## config.mk

```make
export PLATFORM = ihp-sg13g2
export DESIGN_NAME = iob_rr_arbiter
export DESIGN_NICKNAME = d
export VERILOG_FILES = /design/src/rtl/iob_rr_arbiter.sv
export SDC_FILE = /design/constraint.sdc
export NUM_CORES = 1
export LEC_CHECK = 0
export BUFFER_PORTS_ARGS = -buffer_cell sg13g2_buf_2
export CORE_AREA = 18 18 81 84
export CTS_BUF_LIST = sg13g2_buf_2 sg13g2_buf_4 sg13g2_buf_8
export DETAILED_ROUTE_END_ITERATION = 10
export DIE_AREA = 0 0 99 102
export GPL_ROUTABILITY_DRIVEN = 0
export HOLD_SLACK_MARGIN = 0.02
export MAX_ROUTING_LAYER = Metal4
export PLACE_DENSITY = 0.42
export SETUP_SLACK_MARGIN = 0.3
export SLEW_MARGIN = 20
export SYNTH_ARGS = -nofsm -noshare
export SYNTH_HDL_FRONTEND = slang
export SYNTH_SLANG_ARGS = --single-unit
export TNS_END_PERCENT = 20
```

## constraint.sdc

```tcl
create_clock -name clk_i -period 1.17 [get_ports clk_i]
set_clock_uncertainty 0.05 [all_clocks]
set_input_delay 0 -clock clk_i [delete_from_list [all_inputs] [get_ports clk_i]]
set_output_delay 0 -clock clk_i [all_outputs]
set_load 0.05 [all_outputs]
```

## src/rtl/iob_rr_arbiter.sv

```systemverilog
// Round-robin arbiter: rotating-priority winner selection with registered one-hot
// grants, held until the owner signals done or an optional hold limit forces release.
module iob_rr_arbiter #(
    parameter int unsigned N        = 4,
    parameter int unsigned MAX_HOLD = 0
) (
    input  logic                  clk_i,
    input  logic                  rst_i,
    input  logic [N-1:0]          req_i,
    input  logic                  done_i,
    output logic [N-1:0]          gnt_o,
    output logic                  gnt_valid_o,
    output logic [$clog2(N)-1:0]  gnt_idx_o,
    output logic                  timeout_o
);

    localparam int unsigned IW = $clog2(N);

    typedef enum logic {
        IDLE  = 1'b0,
        GRANT = 1'b1
    } state_t;

    state_t        state;
    state_t        state_d;
    logic [IW-1:0] ptr;
    logic [IW-1:0] ptr_d;
    logic [IW-1:0] arb_ptr;
    logic [IW-1:0] win;
    logic [IW-1:0] win_hi;
    logic [IW-1:0] win_lo;
    logic          found_hi;
    logic [N-1:0]  gnt_d;
    logic          valid_d;
    logic [IW-1:0] idx_d;
    logic          timeout_d;
    logic          limit_hit;
    logic          release_c;

    // On release the pointer update is not yet visible, so arbitrate from the current owner.
    assign arb_ptr   = (state == GRANT) ? gnt_idx_o : ptr;
    assign release_c = (state == GRANT) && (done_i || limit_hit);

    // Lowest requester above the pointer, else lowest requester overall.
    always_comb begin
        win_hi   = '0;
        win_lo   = '0;
        found_hi = 1'b0;
        for (int i = int'(N) - 1; i >= 0; i--) begin
            if (req_i[i]) begin
                win_lo = IW'(i);
                if (i > int'(arb_ptr)) begin
                    win_hi   = IW'(i);
                    found_hi = 1'b1;
                end
            end
        end
        win = found_hi ? win_hi : win_lo;
    end

    generate
        if (MAX_HOLD > 0) begin : g_hold
            localparam int unsigned HW = (MAX_HOLD > 1) ? $clog2(MAX_HOLD) : 1;
            logic [HW-1:0] hold_cnt;

            always_ff @(posedge clk_i) begin
                if (rst_i || state != GRANT || release_c) begin
                    hold_cnt <= '0;
                end else begin
                    hold_cnt <= hold_cnt + HW'(1);
                end
            end

            assign limit_hit = (state == GRANT) && (hold_cnt == HW'(MAX_HOLD - 1));
        end else begin : g_no_hold
            assign limit_hit = 1'b0;
        end
    endgenerate

    // Next-state and next-output logic.
    always_comb begin
        state_d   = state;
        ptr_d     = ptr;
        gnt_d     = gnt_o;
        valid_d   = gnt_valid_o;
        idx_d     = gnt_idx_o;
        timeout_d = 1'b0;
        case (state)
            IDLE: begin
                if (|req_i) begin
                    state_d = GRANT;
                    gnt_d   = N'(1) << win;
                    valid_d = 1'b1;
                    idx_d   = win;
                end
            end
            GRANT: begin
                if (release_c) begin
                    ptr_d     = gnt_idx_o;
                    timeout_d = limit_hit && !done_i;
                    if (|req_i) begin
                        gnt_d   = N'(1) << win;
                        valid_d = 1'b1;
                        idx_d   = win;
                    end else begin
                        state_d = IDLE;
                        gnt_d   = '0;
                        valid_d = 1'b0;
                        idx_d   = '0;
                    end
                end
            end
            default: begin
                state_d = IDLE;
            end
        endcase
    end

    always_ff @(posedge clk_i) begin
        if (rst_i) begin
            state       <= IDLE;
            ptr         <= IW'(N - 1);
            gnt_o       <= '0;
            gnt_valid_o <= 1'b0;
            gnt_idx_o   <= '0;
            timeout_o   <= 1'b0;
        end else begin
            state       <= state_d;
            ptr         <= ptr_d;
            gnt_o       <= gnt_d;
            gnt_valid_o <= valid_d;
            gnt_idx_o   <= idx_d;
            timeout_o   <= timeout_d;
        end
    end

endmodule

```

==> impl_metrics.ini, run 1 <==
[setup_path]
startpoint_type = flip-flop
cp_data_required_time_ns = 1.16
critPathCaptureType = flip-flop
slowest_stage = dfrbpq_2
cp_data_arrival_time_ns = 1.07
worstSetupPathType = reg -> reg
max_stage_delay_ns = 0.23
path_max_fanout = 6
crit_path_cell_trace = buf_8 > nand3_1 > nand3_1 > a22oi_1 > buf_1 > buf_1 > or2_1 > o21ai_1

[timing]
hold_viol = 0
max_freq_mhz = 930
rsz0062_at_grt = true
finalSetupViolCount = 0
drv_fanout = 0
post-route-period-util_pct = 91.9
slew_headroom_pct = 91.8
drv_slew = 0
fin_setup_tns_ns = 0
tightestPinTransition_ns = 0.206
post-route-min-period_ns = 1.08

[clocking]
cts-htree-levels = 1
clk_latency_ns = 0.16
cts_max_path_buffers = 2
clockRootBuffer = buf_2
cts_num_sinks = 10
cts_buffers = 3
cts.clk_slew.worst_paths_ns = 0.06
cts_tree = done

[drt]
routed_wirelength_um = 1910
first_pass_iters = 4
drc = 0
postRouteAntennaNets = 0
wl_per_cell_um = 18.8
drt_iter0_markers = 24
via_per_inst = 5.13
vias = 523

[placement]
hpwl_um = 1550
place_area_um2 = 1240
port_buffers = 13

[yosys]
synth_top_flop_cell = dfrbpq_1
synth-simple-area-share_pct = 31.5
synth_comb_area_leader = simple AND/OR/NAND/NOR gates
yosys_warnings = 1
yosys-top-cells-count = dfrbpq_1 (10), o21ai_1 (6), a21oi_1 (5), nand2b_1 (5)
synth.distinct_cells = 22
syn-cell-area_um2 = 1040
yosys.area.top_type = dfrbpq_1
ys_ff_latch = 10
synth_mux_area_share_pct = 3.50
synthTopCellsByArea = dfrbpq_1 (47%), o21ai_1 (5.2%), nand3b_1 (4.9%)
synth_compound_area_share_pct = 12.1
synth-xor-area-share_pct = 0
synth_top_area_share_pct = 47.2
yosysMostFrequentCell = dfrbpq_1
syn_avg_cell_area_um2 = 15.3
synthCells = 68
ys_seq_area_share_pct = 47.2

[run_status]
outcome = finished clean

[worst_hold_path]
worstHoldPathType = in -> reg

[die]
placementRows = 17
die-width_um = 99
floorplan.initialDensity_pct = 25.9
io-pin-count = 15
core_um2 = 4010
die-height_um = 102
n_tap_cell = 0
die_area_um2 = 10100

[global_route]
antenna_found_initial = 0
grt_pass1_vias = 545
grt_pass1_wl_um = 3130
grt_overflow = 0
grt_use_total_pct = 4.15
grt_max_degree = 8

[layout]
multi_input_area_um2 = 492
nFillCells = 280
areaGrowthSynthToFinish_pct = 29.4
fin_nets = 110
drive_gt1_share_pct = 21.6
fin_area_um2 = 1340
regArea_um2 = 495
num_antenna_cells = 0

[run]
maxCapViolCount = 0

[power_and_ir_drop]
p_per_area_nw_per_um2 = 596
max-vdd-ir-drop_v = 0.00309
power.total_uw = 800
p_leak_uw = 0.170
[kinds of logic after synthesis]
kind of cell / count (synthesis)
AOI/OAI and AO/OA: 13
buffers and inverters: 6
DFF: 10
muxes: 2
other: 2
and+or+nand+nor: 35
[layout by cell type, fill, tap and decap left out]
cell / synthesis / layout
nand3b_1: 4 / 4
dlygate4sd3_1: 0 / 1
dfrbpq_1: 10 / 7
dfrbpq_2: 0 / 3
mux2_1: 2 / 2
nand2_1: 4 / 3
nor2b_1: 4 / 4
o21ai_1: 6 / 6
buf_8: 0 / 1
or4_1: 1 / 1
buf_1: 2 / 9
inv_1: 3 / 3
nor2_1: 4 / 4
nand2b_1: 5 / 5
nand2_2: 0 / 1
and2_1: 1 / 1
or3_1: 1 / 1
tiehi: 1 / 10
a21oi_1: 5 / 5
a221oi_1: 1 / 1
nand3_1: 4 / 4
buf_2: 0 / 17
or2_1: 3 / 3
a22oi_1: 1 / 1
nor3_1: 4 / 4
tielo: 1 / 1
[area by class of cell]
| class | count | area share, % |
|---|---|---|
| flip-flops and latches | 10 | 36.9 |
| tie cells | 11 | 5.95 |
| clock buffers | 4 | 2.70 |
| multi-input cells | 50 | 36.6 |
| repair buffers | 24 | 16.6 |
| inverters | 3 | 1.22 |
[timing repair]
| action | CTS | global route |
|---|---|---|
| hold buffers | 1 | 0 |
| setup endpoints to repair | 6 | 8 |
| pin swaps | 1 | 2 |
| gates resized for setup | 1 | 1 |
| endpoints found under the hold margin | 4 | 0 |
| setup buffers | 2 | 3 |
[where the power goes]
group | switching, uW | internal (uW) | total (uW)
combinational | 90.7 | 62.5 | 153
clock | 76.7 | 67.4 | 144
sequential | 14.8 | 488 | 503
[state kept, by name (all words and copies together), names as in the netlist]
signal       cells
state            1
gnt_idx_o        2
ptr              2
gnt_o            4
gnt_valid_o      1
[through the flow]
step / cells / util, % / hold slack [ns] / worst slack, ns
finish: 102 / 33.5 / 0.102 / 0.0950
global route: 102 / 33.5 / 0.124 / 0.0301
CTS: 99 / 32.6 / 0.0944 / 0.143
detailed placement: 92 / 30.9 / 0.105 / 0.106
global placement: 92 / 30.9 / 0.110 / 0.0540
floorplan: 77 / - / 0.0842 / 0.254
[metal layers]
layer,routed length [um],up-vias,track usage [%]
Metal4,8,0,0
Metal3,864,2,4.79
Metal1,-,297,-
Metal2,1040,224,7.48
Metal5,0,-,-
[worst paths after layout]
kind	from	endpoint	slack (ns)	cells past startpoint
hold reg to reg	gnt_valid_o	gnt_valid_o	0.24	2
setup reg to reg	state	gnt_o[2]	0.09	8
hold / removal	done_i	gnt_valid_o	0.10	4
setup / recovery	state	gnt_o[2]	0.09	8
[worst max-delay path: cells and delay by family (launching register included)]
kind                   cells  cell delay, ns
AO/OA/AOI/OAI              2            0.19
buffers and inverters      3            0.25
flip-flops                 1            0.23
AND/OR/NAND/NOR            3            0.23
No activity file was read; power rests on OpenSTA's default activity.
==> run 2, diff against run 1 <==
Clock period 1.17 ns to 1.2 ns, I/O delays scaled along.
==> run 2 against run 1 <==
Effect of this change:
- sequential cell count did not move
- global-route usage fell by 0.086 points
- register-to-register slack improved by 0.08 ns
- die area did not move
- first-iteration DRC count rose by 13%
- routed wire length did not move
- cell area fell by 0.95%
- total power fell by 2.9%
- combinational power fell by 5%
- sequential power fell by 3%
- cell count fell by 2.0%
- largest cell class unchanged
- largest power group unchanged
==> impl_metrics.ini, run 2 (same netlist as run 1, synthesis figures left out) <==
[drt]
wl_per_cell_um = 19.1
vias = 507
via_per_inst = 5.07
drc = 0
drt_iter0_markers = 27
first_pass_iters = 4
routed_wirelength_um = 1910
postRouteAntennaNets = 0

[timing]
tightestPinTransition_ns = 0.209
drv_fanout = 0
rsz0062_at_grt = true
post-route-min-period_ns = 1.02
timing.hold.ws_ns = 0.0545
fin_setup_tns_ns = 0
finalSetupViolCount = 0
post-route-period-util_pct = 85.3
slew_headroom_pct = 91.7
hold_viol = 0
drv_slew = 0
max_freq_mhz = 977

[global_route]
grt_max_degree = 8
grt_pass1_vias = 542
grt_pass1_wl_um = 3050
antenna_found_initial = 0
grt_use_total_pct = 4.06
grt_overflow = 0

[clocking]
cts.clk_slew.worst_paths_ns = 0.06
clk_latency_ns = 0.16
cts_num_sinks = 10
cts_tree = done
cts_max_path_buffers = 2
cts-htree-levels = 1
cts_buffers = 3
clockRootBuffer = buf_2

[setup_path]
cp.depth = 6
critPathCaptureType = flip-flop
max_stage_delay_ns = 0.23
critical_path.top_delay_family = buffers and inverters
cp_data_arrival_time_ns = 1.01
worstSetupPathType = reg -> reg
startpoint_type = flip-flop
path_max_fanout = 7
crit_path_cell_trace = buf_1 > buf_1 > o21ai_1 > buf_2 > nor3_1 > nor3_1
r2r_cells = 6
cp_data_required_time_ns = 1.19
path_buf_inv = 3
slowest_stage = dfrbpq_2

[run_status]
outcome = finished clean

[die]
n_tap_cell = 0
io-pin-count = 15
die-width_um = 99
placementRows = 17
die_area_um2 = 10100
die-height_um = 102
floorplan.initialDensity_pct = 25.9
core_um2 = 4010

[worst_hold_path]
worstHoldPathType = in -> reg
min_path_cells = 3

[placement]
hpwl_um = 1460
port_buffers = 13

[layout]
drive_gt1_share_pct = 23.0
num_antenna_cells = 0
fin_nets = 108
largest_reg_flops = 4
areaGrowthSynthToFinish_pct = 28.1
nFillCells = 288
final_cell_mix = buf_2 (18), tiehi (10), dfrbpq_1 (7), o21ai_1 (6), buf_1 (6)
top_regs = gnt_o x4, gnt_idx_o x2, ptr x2
largest_register = gnt_o
finish.utilization_pct = 33.2
final_common_cell = buf_2

[power_and_ir_drop]
max-vdd-ir-drop_v = 0.00497
p_leak_uw = 0.169
p_per_area_nw_per_um2 = 584

[run]
maxCapViolCount = 0
==> run 2: changes by cell type in the layout (fill, tap and decap cells not counted), sizes merged <==
cell / change
buf: -2
==> run 2: final timing paths <==
| check | start | to | slack (ns) |
|---|---|---|---|
| min reg2reg | gnt_o[0] | gnt_o[0] | 0.25 |
| max reg2reg | state | gnt_idx_o[0] | 0.18 |
| max | state | gnt_idx_o[0] | 0.18 |
| min | done_i | state | 0.05 |
==> run 2: power by group <==
| part | switching [uW] | total [uW] | internal, uW |
|---|---|---|---|
| combinational | 86.8 | 146 | 59.4 |
| clock | 74.6 | 140 | 65.7 |
| sequential | 14.2 | 490 | 476 |
| total | 176 | 776 | 601 |
==> run 2: worst register-to-register path, stage delays in order, from the launching register on <==
cell,delay [ns]
dfrbpq_2,0.23
buf_1,0.08
buf_1,0.06
o21ai_1,0.19
buf_2,0.14
nor3_1,0.05
nor3_1,0.10
==> run 2: what timing repair did <==
action                                 4_1_cts  5_1_grt
gates cloned                                 0        0
hold buffers                                 1        0
setup endpoints to repair                    6        6
gates resized for setup                      2        0
setup buffers                                2        3
pin swaps                                    2        3
endpoints found under the hold margin        4        0
==> run 2: through the flow <==
step | cells | total power, uW | worst slack (ns) | instance area, um2
6_report | 100 | 776 | 0.177 | 1330
5_1_grt | 100 | 816 | 0.0832 | 1330
4_1_cts | 97 | 783 | 0.178 | 1310
3_5_place_dp | 90 | 634 | 0.113 | 1220
3_3_place_gp | 90 | 638 | 0.124 | 1220
2_1_floorplan | 77 | 595 | 0.284 | 1110
==> run 2: layer usage <==
| layer | global-route usage (%) | up-vias | routed length (um) |
|---|---|---|---|
| Metal1 | - | 291 | - |
| Metal2 | 7.95 | 214 | 1080 |
| Metal3 | 4.20 | 2 | 823 |
| Metal4 | 0 | 0 | 10 |
| Metal5 | - | - | 0 |
==> run 2: layout make-up <==
class                      instances  area [um2]  area share, %
clock buffer                       4        36.3           2.73
sequential                        10         495           37.2
tie                               11        79.8           6.00
timing repair buffer              22         210           15.8
multi-input combinational         50         492           37.0
inverter                           3        16.3           1.23
==> run 3, diff against run 2 <==
Settings changed: ABC_AREA from default to 1, CORE_AREA 18 18 81 84 to 24 24 87 90, DIE_AREA 0 0 99 102 to 0 0 111 114, PLACE_DENSITY 0.42 to 0.43.
==> run 3 against run 2 <==
Effect of this change:
- cell count increased by 3.0%
- critical endpoint is now gnt_o[1]
- synthesized area increased by 4.9%
- routed wire length increased by 7.7%
- register-to-register slack improved by 0.07 ns
- the run now ends with hold timing unresolved
- fmax increased by 7.1%
- non-clock buffer count decreased by 4
- hold slack got worse by 0.13 ns
- largest power group unchanged
==> impl_metrics.ini, run 3 <==
[run_status]
outcome = complete, but fails checks
violations = hold timing

[clocking]
cts.clk_slew.worst_paths_ns = 0.06
clk_latency_ns = 0.16
cts-htree-levels = 1
cts_tree = done
cts_num_sinks = 10
clockRootBuffer = buf_2
cts_max_path_buffers = 2
cts_buffers = 3

[yosys]
ys_ff_latch = 10
synth_top_area_share_pct = 45.0
synthTopCellsByArea = dfrbpq_1 (45%), nand2_2 (11%), nand2_1 (10%)
ys_seq_area_share_pct = 45.0
yosys.area.top_type = dfrbpq_1
synthCells = 75
yosys_warnings = 1
yosysMostFrequentCell = nand2_1
syn_avg_cell_area_um2 = 14.5
syn-cell-area_um2 = 1090
synth.distinct_cells = 20
synth_top_flop_cell = dfrbpq_1
yosys-top-cells-count = nand2_1 (15), nand2_2 (11), dfrbpq_1 (10)

[setup_path]
r2r-end = gnt_o[1]
worstSetupPathType = reg -> reg
r2r-start = state
critPathCaptureType = flip-flop
cp_data_arrival_time_ns = 0.95
worst_path_most_repeated_cell = nand2_2
max_stage_delay_ns = 0.24
path_max_fanout = 5
slowest_stage = dfrbpq_2
r2r_cells = 10
cp_data_required_time_ns = 1.20
startpoint_type = flip-flop
crit_path_cell_trace = inv_4 > nand2_2 > nand2_2 > nor2_2 > nand2_2 > nand2_2 > nor2_2 > inv_2 > nand2b_2 > a21oi_2
rrSetupSlack_ns = 0.24

[drt]
wl_per_cell_um = 20.0
postRouteAntennaNets = 0
drc = 0
vias = 512
via_per_inst = 4.97
routed_wirelength_um = 2060
first_pass_iters = 3
drt_iter0_markers = 35

[global_route]
antenna_found_initial = 0
grt_use_total_pct = 3.41
grt_pass1_wl_um = 3240
grt_pass1_vias = 535
grt_max_degree = 8
grt_overflow = 0

[die]
die-width_um = 111
n_tap_cell = 0
io-pin-count = 15
floorplan.initialDensity_pct = 28.6
core_um2 = 3800
die_area_um2 = 12700
die-height_um = 114
placementRows = 16

[layout]
top_regs = gnt_o x4, gnt_idx_o x2, ptr x2
areaGrowthSynthToFinish_pct = 24.3
largest_register = gnt_o
final_cell_mix = nand2_2 (18), buf_2 (16), tiehi (10), nand2_1 (8)
num_antenna_cells = 0
nFillCells = 270
final_common_cell = nand2_2
fin_area_um2 = 1350
fin_nets = 112
finish.utilization_pct = 35.6
largest_reg_flops = 4
instances_no_fill = 103
drive_gt1_share_pct = 49.5

[worst_hold_path]
min_to = gnt_o[2]
worstHoldPathType = in -> reg
min_path_cells = 2
min_from = rst_i

[placement]
place_area_um2 = 1250
placed_cells = 96
hpwl_um = 1610
port_buffers = 13

[timing]
fin_setup_tns_ns = 0
finalSetupViolCount = 0
slew_headroom_pct = 93.7
timing.hold.ws_ns = -0.0722
drv_fanout = 0
post-route-period-util_pct = 79.6
max_freq_mhz = 1050
post-route-min-period_ns = 0.956
drv_slew = 0
rsz0062_at_grt = true
tightestPinTransition_ns = 0.157
hold_viol = 3

[power_and_ir_drop]
power.share.sequential_pct = 62.9
netSwitchingFraction_pct = 25.2
p_switching_uw = 196
pwr-share-comb_pct = 21.4
max-vdd-ir-drop_v = 0.00485
p_per_area_nw_per_um2 = 575
clkPwrFrac_pct = 15.7
p_int_uw = 582
p_leak_uw = 0.156

[run]
maxCapViolCount = 0
-- run 3: worst max-delay path by stage --
stage	slack, ns	end	start	cells after the start
finish	0.24	gnt_o[1]	state	10
global route	0.16	gnt_o[3]	state	8
CTS	0.25	gnt_o[2]	state	8
detailed placement	0.21	gnt_o[1]	state	10
global placement	0.19	gnt_o[1]	state	10
floorplan	0.30	gnt_o[1]	gnt_idx_o[1]	8
-- run 3: worst max-delay path, delay by kind of cell (launching register included) --
family	cells	cell delay [ns]
AOI/OAI and AO/OA	1	0.05
buffers and inverters	2	0.08
DFF	1	0.24
and+or+nand+nor	7	0.42
-- run 3: metrics by stage --
step	setup WS (ns)	total power (uW)
after global placement	0.192	647
after global routing	0.155	821
after floorplan	0.296	607
final	0.244	778
after CTS	0.249	776
after detailed placement	0.207	646
-- run 3: power groups by stage --
stage          Sequential (uW)  Clock, uW  Combinational [uW]
3_5_place_dp               497          0                 149
6_report                   490        122                 166
5_1_grt                    492        145                 184
3_3_place_gp               496          0                 150
4_1_cts                    490        129                 157
2_1_floorplan              527          0                80.5
-- run 3: cells by family (layout without fill, tap and decap cells) --
kind of cell,count (synthesis),in the layout,share of synthesized area (%)
AOI/OAI and AO/OA,15,15,14.0
other,2,11,1.33
DFF,10,10,45.0
and+or+nand+nor,38,38,32.0
buffers and inverters,10,29,7.67
-- run 3: area by class of cell --
cell class	instances	area (um2)	area share, %
Timing Repair Buffer	18	154	11.4
Tie cell	11	79.8	5.90
Sequential cell	10	495	36.6
Inverter	8	52.6	3.89
Clock buffer	3	27.2	2.01
Multi-Input combinational cell	53	544	40.2
-- run 3: timing repair --
item                                    4_1_cts  5_1_grt
pin swaps                                     2        5
endpoints found under the hold margin         5        5
resized for setup                             4        8
endpoints found under the setup margin        6        6
setup buffers                                 3        1
-- run 3: per-layer routing --
| metal | GRT usage [%] | vias to the layer above | routed length [um] |
|---|---|---|---|
| Metal5 | - | - | 0 |
| Metal4 | 0 | 0 | 22 |
| Metal3 | 4.01 | 7 | 853 |
| Metal2 | 6.02 | 217 | 1190 |
| Metal1 | - | 288 | - |
